$ cat config.mk
export PLATFORM = ihp-sg13g2
export DESIGN_NAME = alu_exec_stage_flat
export DESIGN_NICKNAME = d
export VERILOG_FILES = /design/src/rtl/alu_pkg.sv /design/src/rtl/alu_exec_stage_if.sv /design/src/rtl/cond_eval.sv /design/src/rtl/alu_exec_stage.sv /design/src/flat_wrapper.sv
export SDC_FILE = /design/constraint.sdc
export NUM_CORES = 1
export LEC_CHECK = 0
export BUFFER_PORTS_ARGS = -buffer_cell sg13g2_buf_4
export CAP_MARGIN = 40
export CORE_ASPECT_RATIO = 1.5
export CORE_MARGIN = 18
export CORE_UTILIZATION = 40
export DETAILED_ROUTE_END_ITERATION = 6
export PLACE_DENSITY_LB_ADDON = 0.12
export SETUP_SLACK_MARGIN = 0.15
export SLEW_MARGIN = 15
export SYNTH_ARGS = -nofsm -noshare
export SYNTH_HDL_FRONTEND = slang
export SYNTH_SLANG_ARGS = --single-unit
$ cat constraint.sdc
create_clock -name clk -period 1.75 [get_ports clk]
set_input_delay 0.35 -clock clk [delete_from_list [all_inputs] [get_ports clk]]
set_output_delay 0.35 -clock clk [all_outputs]
set_load 0.01 [all_outputs]
$ cat src/rtl/alu_pkg.sv
// Shared types for the execute stage: ALU op codes, flag indices,
// branch condition selects and op classification helpers.
package alu_pkg;

  localparam int FLAG_Z = 7;
  localparam int FLAG_S = 6;
  localparam int FLAG_C = 5;
  localparam int FLAG_O = 4;

  typedef enum logic [3:0] {
    OP_NOP  = 4'd0,
    OP_MOV  = 4'd1,
    OP_CMP  = 4'd2,
    OP_TEST = 4'd3,
    OP_SHL  = 4'd4,
    OP_SHR  = 4'd5,
    OP_ADD  = 4'd6,
    OP_ADC  = 4'd7,
    OP_SUB  = 4'd8,
    OP_SBB  = 4'd9,
    OP_MUL  = 4'd10,
    OP_AND  = 4'd11,
    OP_OR   = 4'd12,
    OP_XOR  = 4'd13,
    OP_NOT  = 4'd14,
    OP_CLRF = 4'd15
  } alu_op_e;

  typedef enum logic [2:0] {
    CC_ALWAYS = 3'd0,
    CC_Z      = 3'd1,
    CC_NZ     = 3'd2,
    CC_C      = 3'd3,
    CC_NC     = 3'd4,
    CC_S      = 3'd5,
    CC_O      = 3'd6,
    CC_GT     = 3'd7
  } cond_e;

  typedef enum logic [1:0] {
    ST_IDLE = 2'd0,
    ST_EXEC = 2'd1,
    ST_RESP = 2'd2
  } exec_state_e;

  function automatic logic op_writes_back(alu_op_e op);
    logic r;
    case (op)
      OP_NOP, OP_CMP,
      OP_TEST, OP_CLRF: r = 1'b0;
      default:          r = 1'b1;
    endcase
    return r;
  endfunction

  function automatic logic op_updates_flags(alu_op_e op);
    logic r;
    case (op)
      OP_NOP, OP_MOV,
      OP_NOT:  r = 1'b0;
      default: r = 1'b1;
    endcase
    return r;
  endfunction

endpackage

$ cat src/rtl/alu_exec_stage_if.sv
// Decoder-side issue handshake and register-file writeback handshake
// of the execute stage.
interface alu_exec_stage_if #(
  parameter int WORD_SIZE  = 8,
  parameter int REG_ADDR_W = 3
);
  logic                  in_valid;
  logic                  in_ready;
  logic [3:0]            in_op;
  logic [WORD_SIZE-1:0]  in_a;
  logic [WORD_SIZE-1:0]  in_b;
  logic [REG_ADDR_W-1:0] in_dest;
  logic                  wb_valid;
  logic                  wb_ready;
  logic [REG_ADDR_W-1:0] wb_dest;
  logic [WORD_SIZE-1:0]  wb_data;

  modport master (
    output in_valid, in_op, in_a, in_b, in_dest,
    output wb_ready,
    input  in_ready,
    input  wb_valid, wb_dest, wb_data
  );

  modport slave (
    input  in_valid, in_op, in_a, in_b, in_dest,
    input  wb_ready,
    output in_ready,
    output wb_valid, wb_dest, wb_data
  );
endinterface

$ cat src/rtl/cond_eval.sv
// Branch condition evaluator over the Z/S/C/O flag nibble.
// Purely combinational; shared with the branch unit.
module cond_eval
  import alu_pkg::*;
(
  input  logic [7:4] flags,
  input  logic [2:0] cond_sel,
  output logic       cond_true
);
  always_comb begin
    cond_true = 1'b0;
    case (cond_e'(cond_sel))
      CC_ALWAYS: cond_true = 1'b1;
      CC_Z:      cond_true = flags[FLAG_Z];
      CC_NZ:     cond_true = !flags[FLAG_Z];
      CC_C:      cond_true = flags[FLAG_C];
      CC_NC:     cond_true = !flags[FLAG_C];
      CC_S:      cond_true = flags[FLAG_S];
      CC_O:      cond_true = flags[FLAG_O];
      CC_GT:     cond_true = !flags[FLAG_Z]
                           & !flags[FLAG_S];
      default:   cond_true = 1'b0;
    endcase
  end
endmodule

$ cat src/rtl/alu_exec_stage.sv
// Execute-stage sequencer: issue, one ALU cycle, writeback handshake,
// plus the architectural flags register and branch condition output.
module alu_exec_stage
  import alu_pkg::*;
#(
  parameter int WORD_SIZE  = 8,
  parameter int REG_ADDR_W = 3
)(
  input  logic                 clk,
  input  logic                 reset_n,
  alu_exec_stage_if.slave      bus,
  output logic [WORD_SIZE-1:0] alu_a,
  output logic [WORD_SIZE-1:0] alu_b,
  output logic [3:0]           alu_mode,
  input  logic [WORD_SIZE-1:0] alu_c,
  input  logic [7:0]           alu_flags,
  output logic [7:0]           flags_q,
  input  logic [2:0]           cond_sel,
  output logic                 cond_true,
  output logic                 busy
);
  exec_state_e           r_state, w_state_nxt;
  alu_op_e               r_op;
  logic [WORD_SIZE-1:0]  r_a, r_b, r_data;
  logic [REG_ADDR_W-1:0] r_dest;
  logic [7:0]            r_flags, w_flags_nxt;
  logic                  w_unused;

  assign w_unused = &alu_flags[3:0];

  always_comb begin
    w_state_nxt = r_state;
    unique case (1'b1)
      r_state == ST_IDLE:
        if (bus.in_valid) w_state_nxt = ST_EXEC;
      r_state == ST_EXEC:
        w_state_nxt = op_writes_back(r_op)
                    ? ST_RESP : ST_IDLE;
      r_state == ST_RESP:
        if (bus.wb_ready) w_state_nxt = ST_IDLE;
      default: w_state_nxt = ST_IDLE;
    endcase
  end

  // Multiply reports only Z/S; carry and overflow stay architectural.
  always_comb begin
    w_flags_nxt = r_flags;
    if (r_op == OP_CLRF)
      w_flags_nxt = '0;
    else if (op_updates_flags(r_op))
      w_flags_nxt = {alu_flags[7:4], 4'b0};
    if (r_op == OP_MUL)
      w_flags_nxt[5:4] = r_flags[5:4];
  end

  always_ff @(posedge clk or negedge reset_n) begin
    if (!reset_n) begin
      r_state <= ST_IDLE;
      r_op    <= OP_NOP;
      r_a     <= '0;
      r_b     <= '0;
      r_dest  <= '0;
      r_data  <= '0;
      r_flags <= '0;
    end else begin
      r_state <= w_state_nxt;
      if (r_state == ST_IDLE && bus.in_valid) begin
        r_op   <= alu_op_e'(bus.in_op);
        r_a    <= bus.in_a;
        r_b    <= bus.in_b;
        r_dest <= bus.in_dest;
      end
      if (r_state == ST_EXEC) begin
        r_data  <= alu_c;
        r_flags <= w_flags_nxt;
      end
    end
  end

  assign bus.in_ready = (r_state == ST_IDLE);
  assign bus.wb_valid = (r_state == ST_RESP);
  assign bus.wb_dest  = r_dest;
  assign bus.wb_data  = r_data;
  assign busy         = (r_state != ST_IDLE);
  assign alu_a        = r_a;
  assign alu_b        = r_b;
  assign alu_mode     = (r_state == ST_EXEC) ? r_op : OP_NOP;
  assign flags_q      = r_flags;

  cond_eval u_cond (
    .flags     (r_flags[7:4]),
    .cond_sel  (cond_sel),
    .cond_true (cond_true)
  );
endmodule

$ cat src/flat_wrapper.sv
// flat-port wrapper written by rule: the top's interface ports become plain ports
module alu_exec_stage_flat import alu_pkg::*;
#(
  parameter int WORD_SIZE  = 8,
  parameter int REG_ADDR_W = 3
)
  (clk, reset_n, alu_a, alu_b, alu_mode, alu_c, alu_flags, flags_q, cond_sel, cond_true, busy, bus_in_valid, bus_in_op, bus_in_a, bus_in_b, bus_in_dest, bus_wb_ready, bus_in_ready, bus_wb_valid, bus_wb_dest, bus_wb_data);
  alu_exec_stage_if #(.WORD_SIZE(WORD_SIZE), .REG_ADDR_W(REG_ADDR_W)) bus_i ();
  input  logic clk;
  input  logic reset_n;
  output logic [WORD_SIZE-1:0] alu_a;
  output logic [WORD_SIZE-1:0] alu_b;
  output logic [3:0] alu_mode;
  input  logic [WORD_SIZE-1:0] alu_c;
  input  logic [7:0] alu_flags;
  output logic [7:0] flags_q;
  input  logic [2:0] cond_sel;
  output logic cond_true;
  output logic busy;
  input wire logic [$bits(bus_i.in_valid)-1:0] bus_in_valid;
  input wire logic [$bits(bus_i.in_op)-1:0] bus_in_op;
  input wire logic [$bits(bus_i.in_a)-1:0] bus_in_a;
  input wire logic [$bits(bus_i.in_b)-1:0] bus_in_b;
  input wire logic [$bits(bus_i.in_dest)-1:0] bus_in_dest;
  input wire logic [$bits(bus_i.wb_ready)-1:0] bus_wb_ready;
  output wire logic [$bits(bus_i.in_ready)-1:0] bus_in_ready;
  output wire logic [$bits(bus_i.wb_valid)-1:0] bus_wb_valid;
  output wire logic [$bits(bus_i.wb_dest)-1:0] bus_wb_dest;
  output wire logic [$bits(bus_i.wb_data)-1:0] bus_wb_data;
  assign bus_i.in_valid = bus_in_valid;
  assign bus_i.in_op = bus_in_op;
  assign bus_i.in_a = bus_in_a;
  assign bus_i.in_b = bus_in_b;
  assign bus_i.in_dest = bus_in_dest;
  assign bus_i.wb_ready = bus_wb_ready;
  assign bus_in_ready = bus_i.in_ready;
  assign bus_wb_valid = bus_i.wb_valid;
  assign bus_wb_dest = bus_i.wb_dest;
  assign bus_wb_data = bus_i.wb_data;
  alu_exec_stage #(.WORD_SIZE(WORD_SIZE), .REG_ADDR_W(REG_ADDR_W)) u_core (.clk(clk), .reset_n(reset_n), .bus(bus_i), .alu_a(alu_a), .alu_b(alu_b), .alu_mode(alu_mode), .alu_c(alu_c), .alu_flags(alu_flags), .flags_q(flags_q), .cond_sel(cond_sel), .cond_true(cond_true), .busy(busy));
endmodule
# == Word-level counts from Yosys, hierarchy flattened ==
# Index checks and enable logic that the tools add are counted.
# classes
n_eq_ne,17
mux,12
bitwise_logic,2
n_reduce_logical,14
# ops
operator,n
$mux W8,2
$eq A3 B3 Y1 const B,4
$eq A4 B4 Y1 const B,3
$eq A4 B2 Y1 const B,2
$pmux W1 S8,1
$eq A3 B2 Y1 const B,2
$mux W2,3
$pmux W2 S3,1
$eq A4 B1 Y1 const B,1
$logic_not A4 Y1,1
$mux W1,4
$mux W4,1
$ne A2 B2 Y1 const B,2
$reduce_and A2 Y1,2
$reduce_bool A2 Y1,2
$reduce_or A4 Y1,1
$eq A3 B1 Y1 const B,1
$logic_not A1 Y1,3
$logic_not A3 Y1,1
$reduce_and A3 Y1,1
$reduce_or A3 Y1,1
$eq A2 B1 Y1 const B,1
$eq A2 B2 Y1 const B,1
$logic_not A2 Y1,1
3 further kinds,3
# totals
ff_bits,41
in_bits,46
output_inout_bits,43
word_cells,53

# == Depth between registers and ports, before layout ==
# Gate-level depths: netlist of run 1.
# logic_depth
word_depth,6
depth_mapped,4
depth_no_buf,3

# == Modules after synthesis ==
# From an unflattened synthesis of run 1, not the netlist that was laid out.
# unflattened
hier_cells,128
hier_area_um2,2923.0
# by_module_without_submodules
module,instances,cells_each,area_each_um2,seq_area_each_um2
alu_exec_stage,1,115,2794.2,1812.6
cond_eval,1,13,128.8,0.0

# == Worst setup path after synthesis of run 1 ==
# OpenSTA, ideal clock, no wires.
# synth_path
path_kind,input to output
from,input cond_sel[2]
to,output cond_true
arrival_ps,697
required_ps,1400
setup_slack_ps,703
cell_stages,2
path_buffers,0
path_cell_list,mux2_1 -> mux4_1
# synth_between
elab_chain_cells,2
elab_cells_between_ends,9
cone_classes,7 x eq/ne; 1 x mux; 1 x reduce/logical
# synth_rtl
element,line,source
start: declaration,flat_wrapper.sv:17,input logic [2:0] cond_sel;
"$eq A3 B3 Y1, or another cell as far along",cond_eval.sv:12,case (cond_e'(cond_sel))
$pmux W1 S8 (*),cond_eval.sv:12,
end: declaration,flat_wrapper.sv:18,output logic cond_true;
# Mark *: on every way between the ends. The rest lies on a longest branch, timed or not.

# == Worst setup path in the final report of run 1 ==
# layout_path
from,register u_core.r_flags[7] (netlist: u_core.flags_q[7])
to,output cond_true
# layout_between
elab_chain_cells,3
# layout_rtl
element,line,source
start: declaration,alu_exec_stage.sv:26,"logic [7:0] r_flags, w_flags_nxt;"
start signal: assignment,alu_exec_stage.sv:75,r_flags <= w_flags_nxt;
$logic_not A1 Y1,"cond_eval.sv:15, cond_eval.sv:20",
$and A1 B1 Y1,cond_eval.sv:21,& !flags[FLAG_S];
$pmux W1 S8 (*),cond_eval.sv:12,
# Marked as above.

==> results.json, run 1 <==
{
  "status": "finished clean",
  "clkSinkCount": 37,
  "clkPwrFrac_pct": 11.1,
  "cp_slowest_cell": "dfrbpq_1",
  "coreArea_sq_um": 7050,
  "grt_max_degree": 9,
  "power_frac_comb_pct": 33.5,
  "drive_above_1_share_pct": 44.4,
  "yosysSeqAreaShare_pct": 62.1,
  "relSlewSlack_pct": 91.0,
  "clock_path_buffers": 2,
  "rsz0062_at_grt": "no",
  "stdcell_area_sq_um": 4230,
  "cts_tree": "built",
  "port-buffer-count": 80,
  "vias": 1122,
  "startpoint": "u_core.flags_q[7]",
  "seqPwrFrac_pct": 55.4,
  "final_max_slew_viol_count": 0,
  "yosys_warnings": 1,
  "h-tree-depth": 3,
  "clkLatencyLatePin_ns": 0.22,
  "yosys.area.top_type": "dfrbpq_1",
  "cts_setup_buffers": 0,
  "final-hold-violation-count": 0,
  "crit_path_end": "cond_true",
  "r2r-start": "u_core.r_state[0]",
  "overflow": 0,
  "peakVddDrop_uv": 5390,
  "grt_pass1_vias": 1312,
  "grt_antenna_before_repair": 0,
  "critical_path_class": "register to output port",
  "cts_made_buffers": 9,
  "cts_resized": 0,
  "p_sw_uw": 775,
  "reg2reg_depth": 4,
  "synthToLayoutAreaGrowth_pct": 45.1,
  "finalNetCount": 261,
  "die_h_um": 141,
  "viasPerCell": 5.19,
  "synth-seq-cells": 37,
  "switching_share_pct": 22.6,
  "ios": 89,
  "crit_chain": "nor2_1, a21o_1, mux4_1, buf_4",
  "synth.avg_cell_area_sq_um": 24.7,
  "die_area_sq_um": 14900,
  "wl_metal4_um": 31,
  "netlist_area_sq_um": 2920,
  "drt_iter0_drc": 57,
  "place.gp.congestion": 0.534,
  "drv_fanout": 0,
  "drtPass1Iterations": 4,
  "drt_wl_total_um": 6020,
  "wl_metal2_um": 3420,
  "hold_class": "input pin to register",
  "postCtsHoldBufs": 0,
  "power_leakage_nw": 212,
  "drc": 0,
  "synth_area_leaders": "dfrbpq_1, mux2_1, mux2_2",
  "clkSlewWorstSetupHoldPaths_ns": 0.04,
  "row_count": 27,
  "fmaxAchievable_ghz": 0.808,
  "skew_ns": 0.00314,
  "top_layer_used": "Metal4",
  "tapCellCount": 0,
  "root_buffer": "buf_4",
  "startpoint_type": "register",
  "n_antenna_cell": 0,
  "synthFlopType": "dfrbpq_1",
  "critPathMaxStageDelay_ns": 0.21,
  "grt_pass1_wl_um": 9400,
  "r2r_setup_slack_ns": 0.77,
  "dp.final_hpwl_um": 5060,
  "final_cell_mix": "buf_4, dfrbpq_1, mux2_1",
  "worstPathArrival_ns": 0.89,
  "path_max_fanout": 4,
  "worst_pin_slew_ns": 0.226,
  "final.min_clock_period_ns": 1.24,
  "p_int_mw": 2.66,
  "setup_tns_ns": 0,
  "start_util_pct": 41.4,
  "place_area_sq_um": 4090,
  "setup_violations": 0,
  "route.antenna.remaining_nets": 0,
  "end_kind": "output port",
  "r2r_end": "u_core.alu_b[2]",
  "synth.top_cell.area_share_pct": 62.1,
  "min_period_over_period_pct": 70.7,
  "gr-usage-all-layers_pct": 6.03,
  "wire_per_inst_um": 27.9,
  "postSynthCellCount": 118,
  "ys_types": 26,
  "max-cap-violations": 0,
  "powerDensity_nw_per_um2": 810,
  "cp_data_required_time_ns": 1.40,
  "final_common_cell": "buf_4",
  "dr_wl_metal3_um": 2570,
  "hold_depth": 3,
  "die_x_um": 106
}
[cell families after synthesis]
family | share of synthesized area (%)
multiplexers | 22.7
other | 0.249
buffers and inverters | 4.23
AND/OR/NAND/NOR | 7.90
flip-flops | 62.1
AO/OA/AOI/OAI | 2.80
[sequential cells by signal, summed over array words and instances (netlist names)]
register,count
u_core.bus.wb_dest,3
u_core.alu_a,8
u_core.flags_q,4
u_core.bus.wb_data,8
u_core.r_state,2
u_core.alu_b,8
u_core.r_op,4
[worst min-delay path by stage]
| stage | slack, ns | from | end |
|---|---|---|---|
| floorplan | 0.32 | u_core.flags_q[7] | u_core.flags_q[7] |
| global placement | 0.31 | u_core.bus.wb_data[3] | u_core.bus.wb_data[3] |
| detailed placement | 0.31 | u_core.alu_a[1] | u_core.alu_a[1] |
| CTS | 0.30 | alu_flags[7] | u_core.flags_q[7] |
| global route | 0.30 | bus_in_op[0] | u_core.r_op[0] |
| finish | 0.31 | alu_flags[6] | u_core.flags_q[6] |
[synth_stat cells, types with 2 or more instances]
| cell type | instances |
|---|---|
| a21o_1 | 2 |
| a221oi_1 | 2 |
| and2_1 | 4 |
| buf_1 | 4 |
| buf_8 | 2 |
| dfrbpq_1 | 37 |
| inv_1 | 7 |
| mux2_1 | 30 |
| mux2_2 | 4 |
| nand2b_1 | 2 |
| nand3_1 | 2 |
| nand4_1 | 3 |
| nor2_1 | 5 |
| o21ai_1 | 2 |
[critical path, delay by kind of cell (launching register included)]
family / cells / cell delay [ns]
flip-flops: 1 / 0.21
AO/OA/AOI/OAI: 1 / 0.11
AND/OR/NAND/NOR: 1 / 0.07
buffers and inverters: 1 / 0.08
multiplexers: 1 / 0.19
[power groups by stage]
| stage | Clock (mW) | Combinational (mW) | Sequential (mW) |
|---|---|---|---|
| floorplan | 0 | 0.492 | 1.94 |
| finish | 0.381 | 1.15 | 1.90 |
| global placement | 0 | 1.15 | 1.90 |
| detailed placement | 0 | 1.18 | 1.92 |
| CTS | 0.391 | 1.18 | 1.91 |
| global route | 0.425 | 1.25 | 1.95 |
[through the flow]
stage | hold WS [ns] | power, mW | std cells | utilization, % | setup slack, ns
finish | 0.306 | 3.43 | 216 | 60.0 | 0.513
detailed placement | 0.312 | 3.09 | 204 | 57.9 | 0.529
global route | 0.298 | 3.62 | 216 | 60.0 | 0.424
global placement | 0.311 | 3.06 | 204 | 57.9 | 0.545
floorplan | 0.322 | 2.43 | 121 | - | 0.703
CTS | 0.300 | 3.48 | 216 | 60.0 | 0.498
[area by class of cell]
cell class / instances / area, sq um
fillers: 360 / 2820
repair buffers: 90 / 1230
multi-input cells: 66 / 974
clock buffers: 9 / 131
flip-flops and latches: 37 / 1810
tie cells: 4 / 29.0
inverters: 7 / 38.1
clock inverters: 3 / 16.3
[per-layer routing]
layer   GRT usage [%]  up-vias
Metal5              0        -
Metal4              0        0
Metal3           9.05        6
Metal2           15.8      483
Metal1              -      633
Power figures use the tool's default switching activity.
==> run 2: changes to the inputs <==
==> constraint.sdc (replaced) <==
create_clock -name clk -period 1.22 [get_ports clk]
set_input_delay 0.244 -clock clk [delete_from_list [all_inputs] [get_ports clk]]
set_output_delay 0.244 -clock clk [all_outputs]
set_load 0.01 [all_outputs]
==> results.json, run 2 (synthesized netlist as in run 1, its figures left out) <==
{
  "min_from": "alu_flags[6]",
  "final_cell_mix": "buf_4, dfrbpq_1, mux2_1",
  "wire_per_inst_um": 27.6,
  "setup_tns_ns": 0,
  "powerDensity_nw_per_um2": 1160,
  "cp_num_cells": 4,
  "setup_violations": 0,
  "synthToLayoutAreaGrowth_pct": 47.6,
  "die_x_um": 106,
  "multi_input_area_sq_um": 992,
  "gr-usage-all-layers_pct": 6.07,
  "clkLatencyLatePin_ns": 0.22,
  "skew_ns": 0.00426,
  "whs_ns": 0.188,
  "cp.buffers_inverters": 1,
  "drive_above_1_share_pct": 47.5,
  "critPathMaxStageDelay_ns": 0.21,
  "clock_path_buffers": 2,
  "crit_family": "multiplexers",
  "drt_wl_total_um": 6100,
  "cp_slowest_cell": "dfrbpq_2",
  "worstPathArrival_ns": 0.86,
  "grt_max_degree": 9,
  "startpoint": "u_core.flags_q[7]",
  "finalNetCount": 266,
  "drt_iter0_drc": 90,
  "viasPerCell": 5.21,
  "hold_class": "input pin to register",
  "end_kind": "output port",
  "regArea_sq_um": 1820,
  "placed_cells": 204,
  "worst_pin_slew_ns": 0.224,
  "clkSinkCount": 37,
  "cts_made_buffers": 9,
  "hold_depth": 3,
  "peakVddDrop_uv": 9790,
  "final_max_slew_viol_count": 0,
  "port-buffer-count": 80,
  "place.gp.congestion": 0.531,
  "drtPass1Iterations": 4,
  "cts_tree": "built",
  "fill_cells": 356,
  "final-hold-violation-count": 0,
  "clkSlewWorstSetupHoldPaths_ns": 0.04,
  "final.min_clock_period_ns": 1.10,
  "startpoint_type": "register",
  "fmaxAchievable_ghz": 0.907,
  "tapCellCount": 0,
  "grt_pass1_wl_um": 9320,
  "row_count": 27,
  "die_area_sq_um": 14900,
  "reg2reg_depth": 5,
  "vias": 1152,
  "grt_pass1_vias": 1334,
  "rsz0062_at_grt": "yes",
  "final_common_cell": "buf_4",
  "overflow": 0,
  "cp_data_required_time_ns": 0.98,
  "max-cap-violations": 0,
  "r2r-start": "u_core.r_state[0]",
  "fin_cells": 221,
  "status": "finished clean",
  "die_h_um": 141,
  "n_antenna_cell": 0,
  "start_util_pct": 41.4,
  "crit_chain": "nor2_2, mux2_1, mux4_1, buf_4",
  "coreArea_sq_um": 7050,
  "dp.final_hpwl_um": 5030,
  "drv_fanout": 0,
  "h-tree-depth": 3,
  "root_buffer": "buf_4",
  "min_period_over_period_pct": 90.4,
  "power_leakage_nw": 210,
  "drc": 0,
  "critical_path_class": "register to output port",
  "relSlewSlack_pct": 91.1,
  "route.antenna.remaining_nets": 0,
  "path_max_fanout": 3,
  "ios": 89,
  "grt_antenna_before_repair": 0
}
## run 2: cell type report
| cell class | count | area share [%] |
|---|---|---|
| Clock buffer | 9 | 3.03 |
| Clock inverter | 3 | 0.379 |
| Inverter | 7 | 0.885 |
| Multi-Input combinational cell | 66 | 23.1 |
| Sequential cell | 37 | 42.2 |
| Tie cell | 4 | 0.674 |
| Timing Repair Buffer | 95 | 29.8 |
## run 2: layer usage
| metal | GRT usage [%] | wire [um] | up-vias |
|---|---|---|---|
| Metal5 | 0 | 0 | - |
| Metal4 | 0 | 88 | 0 |
| Metal3 | 9.05 | 2630 | 19 |
| Metal2 | 16.0 | 3380 | 491 |
| Metal1 | - | - | 642 |
## run 2: worst register-to-register path, delay by kind of cell, from the launching register on
kind | cells | stage delay [ns]
AND/OR/NAND/NOR | 2 | 0.23
buffers and inverters | 2 | 0.27
flip-flops | 1 | 0.20
multiplexers | 1 | 0.17
## run 2: through the flow
step	power, mW	area [sq um]	setup slack, ns	util, %
floorplan	3.48	2940	0.371	-
global placement	4.39	4090	0.227	58.0
detailed placement	4.43	4090	0.212	58.0
CTS	5.01	4270	0.109	60.6
global route	5.27	4310	0.0423	61.0
finish	4.98	4310	0.118	61.0
## run 2: final timing paths
path	slack, ns	to
setup / recovery	0.12	cond_true
hold / removal	0.19	u_core.flags_q[6]
setup reg to reg	0.23	u_core.alu_a[0]
hold reg to reg	0.32	u_core.bus.wb_data[5]
max in group asynchronous	0.71	u_core.bus.wb_data[5]
min in group asynchronous	0.22	u_core.alu_a[7]
## run 2: report_power, final
group	internal (mW)	switching [mW]
clock	0.277	0.269
combinational	1.12	0.576
sequential	2.46	0.279
## run 2: repair_timing
item / in CTS / in global routing
setup buffers: 4 / 1
endpoints found under the setup margin: 2 / 5
resized for setup: 3 / 6
hold buffers: 0 / 0
hold endpoints to repair: 0 / 0
==> run 3: changes to the inputs <==
==> constraint.sdc (replaced) <==
create_clock -name clk -period 1.22 [get_ports clk]
set_input_delay 0 -clock clk [delete_from_list [all_inputs] [get_ports clk]]
set_output_delay 0 -clock clk [all_outputs]
set_load 0.01 [all_outputs]
==> results.json, run 3 (synthesized netlist as in run 1, its figures left out) <==
{
  "fin_ws_ns": 0.282,
  "cts_made_buffers": 9,
  "peakVddDrop_uv": 11300,
  "die_h_um": 141,
  "path_max_fanout": 7,
  "worstPathArrival_ns": 1.04,
  "startpoint_type": "register",
  "wire_per_inst_um": 26.7,
  "h-tree-depth": 3,
  "clock_path_buffers": 2,
  "clkSlewWorstSetupHoldPaths_ns": 0.04,
  "min_period_over_period_pct": 76.8,
  "power_frac_comb_pct": 34.5,
  "vias": 1269,
  "gr-usage-all-layers_pct": 6.63,
  "grt_max_degree": 9,
  "final-hold-violation-count": 0,
  "place.gp.congestion": 0.532,
  "ios": 89,
  "drive_above_1_share_pct": 39.8,
  "viasPerCell": 5.06,
  "root_buffer": "buf_4",
  "setup_tns_ns": 0,
  "critPathMaxStageDelay_ns": 0.20,
  "clkLatencyLatePin_ns": 0.22,
  "row_count": 27,
  "p_sw_mw": 1.14,
  "start_util_pct": 41.4,
  "power_mw": 5.02,
  "fin_util_pct": 68.2,
  "grt_pass1_wl_um": 10300,
  "route.antenna.remaining_nets": 0,
  "cp_slowest_cell": "dfrbpq_1",
  "place_area_sq_um": 4100,
  "pre_cts_ws_ns": 0.288,
  "drt_iter0_drc": 93,
  "clkSinkCount": 37,
  "seqPwrFrac_pct": 54.5,
  "final_cell_mix": "buf_4, dfrbpq_1, dlygate4sd3_1",
  "coreArea_sq_um": 7050,
  "crit_chain": "nor2_2, nand2_2, buf_1, mux2_1",
  "rsz0062_at_grt": "no",
  "stdcell_area_sq_um": 4810,
  "synthToLayoutAreaGrowth_pct": 65.0,
  "finalNetCount": 296,
  "final_max_slew_viol_count": 0,
  "dp.final_hpwl_um": 5090,
  "hold_class": "input pin to register",
  "cts_resized": 0,
  "port-buffer-count": 80,
  "status": "finished clean",
  "powerDensity_nw_per_um2": 1040,
  "drv_fanout": 0,
  "fmaxAchievable_ghz": 1.07,
  "clkPwrFrac_pct": 11.0,
  "worst_pin_slew_ns": 0.226,
  "drtPass1Iterations": 3,
  "critical_path_class": "register to register",
  "drc": 0,
  "crit_family": "simple AND/OR/NAND/NOR gates",
  "drt_wl_total_um": 6700,
  "grt_antenna_before_repair": 0,
  "setup_violations": 0,
  "end_kind": "register",
  "n_antenna_cell": 0,
  "skew_ns": 0.00268,
  "cp_data_required_time_ns": 1.32,
  "cts_tree": "built",
  "switching_share_pct": 22.8,
  "die_area_sq_um": 14900,
  "power_leakage_nw": 190,
  "final.min_clock_period_ns": 0.938,
  "relSlewSlack_pct": 91.0,
  "tapCellCount": 0,
  "die_x_um": 106,
  "final_common_cell": "buf_4",
  "cp.buffers_inverters": 1,
  "overflow": 0,
  "grt_pass1_vias": 1466,
  "p_int_mw": 3.87,
  "max-cap-violations": 0
}
## run 3: cell count changes in the layout (fill, tap and decap cells not counted), moves of 3 or more
cell	before	now
buf_2	1	4
nor2_2	4	1
buf_1	14	6
nor2_1	2	5
dfrbpq_1	34	37
dlygate4sd3_1	0	35
dfrbpq_2	3	0
## run 3: final timing paths
check                             startpoint                    end  slack [ns]  depth (start not counted)
hold reg to reg              u_core.alu_a[1]        u_core.alu_a[1]        0.32                          1
setup reg to reg           u_core.r_state[0]        u_core.alu_a[1]        0.28                          4
hold / removal                  alu_flags[4]      u_core.flags_q[4]        0.04                          3
setup / recovery           u_core.r_state[0]        u_core.alu_a[1]        0.28                          4
max in group asynchronous            reset_n  u_core.bus.wb_data[0]        0.53                          4
min in group asynchronous            reset_n        u_core.alu_a[1]        0.37                          2
## run 3: stage by stage
step / cells / hold WS, ns
5_1_grt: 251 / 0.00872
4_1_cts: 251 / 0.0204
3_5_place_dp: 204 / 0.179
6_report: 251 / 0.0352
3_3_place_gp: 204 / 0.170
2_1_floorplan: 121 / 0.0958
## run 3: power by group through the flow
stage          logic [mW]  clock network [mW]  registers [mW]
2_1_floorplan       0.705                   0            2.78
3_3_place_gp         1.66                   0            2.73
3_5_place_dp         1.68                   0            2.75
4_1_cts              1.76               0.574            2.74
5_1_grt              1.88               0.624            2.81
6_report             1.73               0.550            2.74
## run 3: layer usage
layer / wire length (um) / GRT usage [%]
Metal5: 0 / 0
Metal4: 48 / 0
Metal3: 2740 / 9.80
Metal2: 3910 / 17.6
## run 3: area by class of cell
type                       instances  area (sq um)
fill                             319          2240
sequential                        37          1810
timing repair buffer             125          1810
multi-input combinational         66           974
clock buffer                       9           131
inverter                           7          38.1
tie                                4          29.0
clock inverter                     3          16.3
## run 3: worst min-delay path, cell delays in order
cell and delay [ns]:
buf_4 0.06, and2_1 0.06, mux2_1 0.10
## run 3: timing repair
| action | CTS | global route |
|---|---|---|
| setup buffers | 0 | 0 |
| setup endpoints to repair | 0 | 0 |
| hold buffers | 35 | 0 |
| hold endpoints to repair | 38 | 0 |
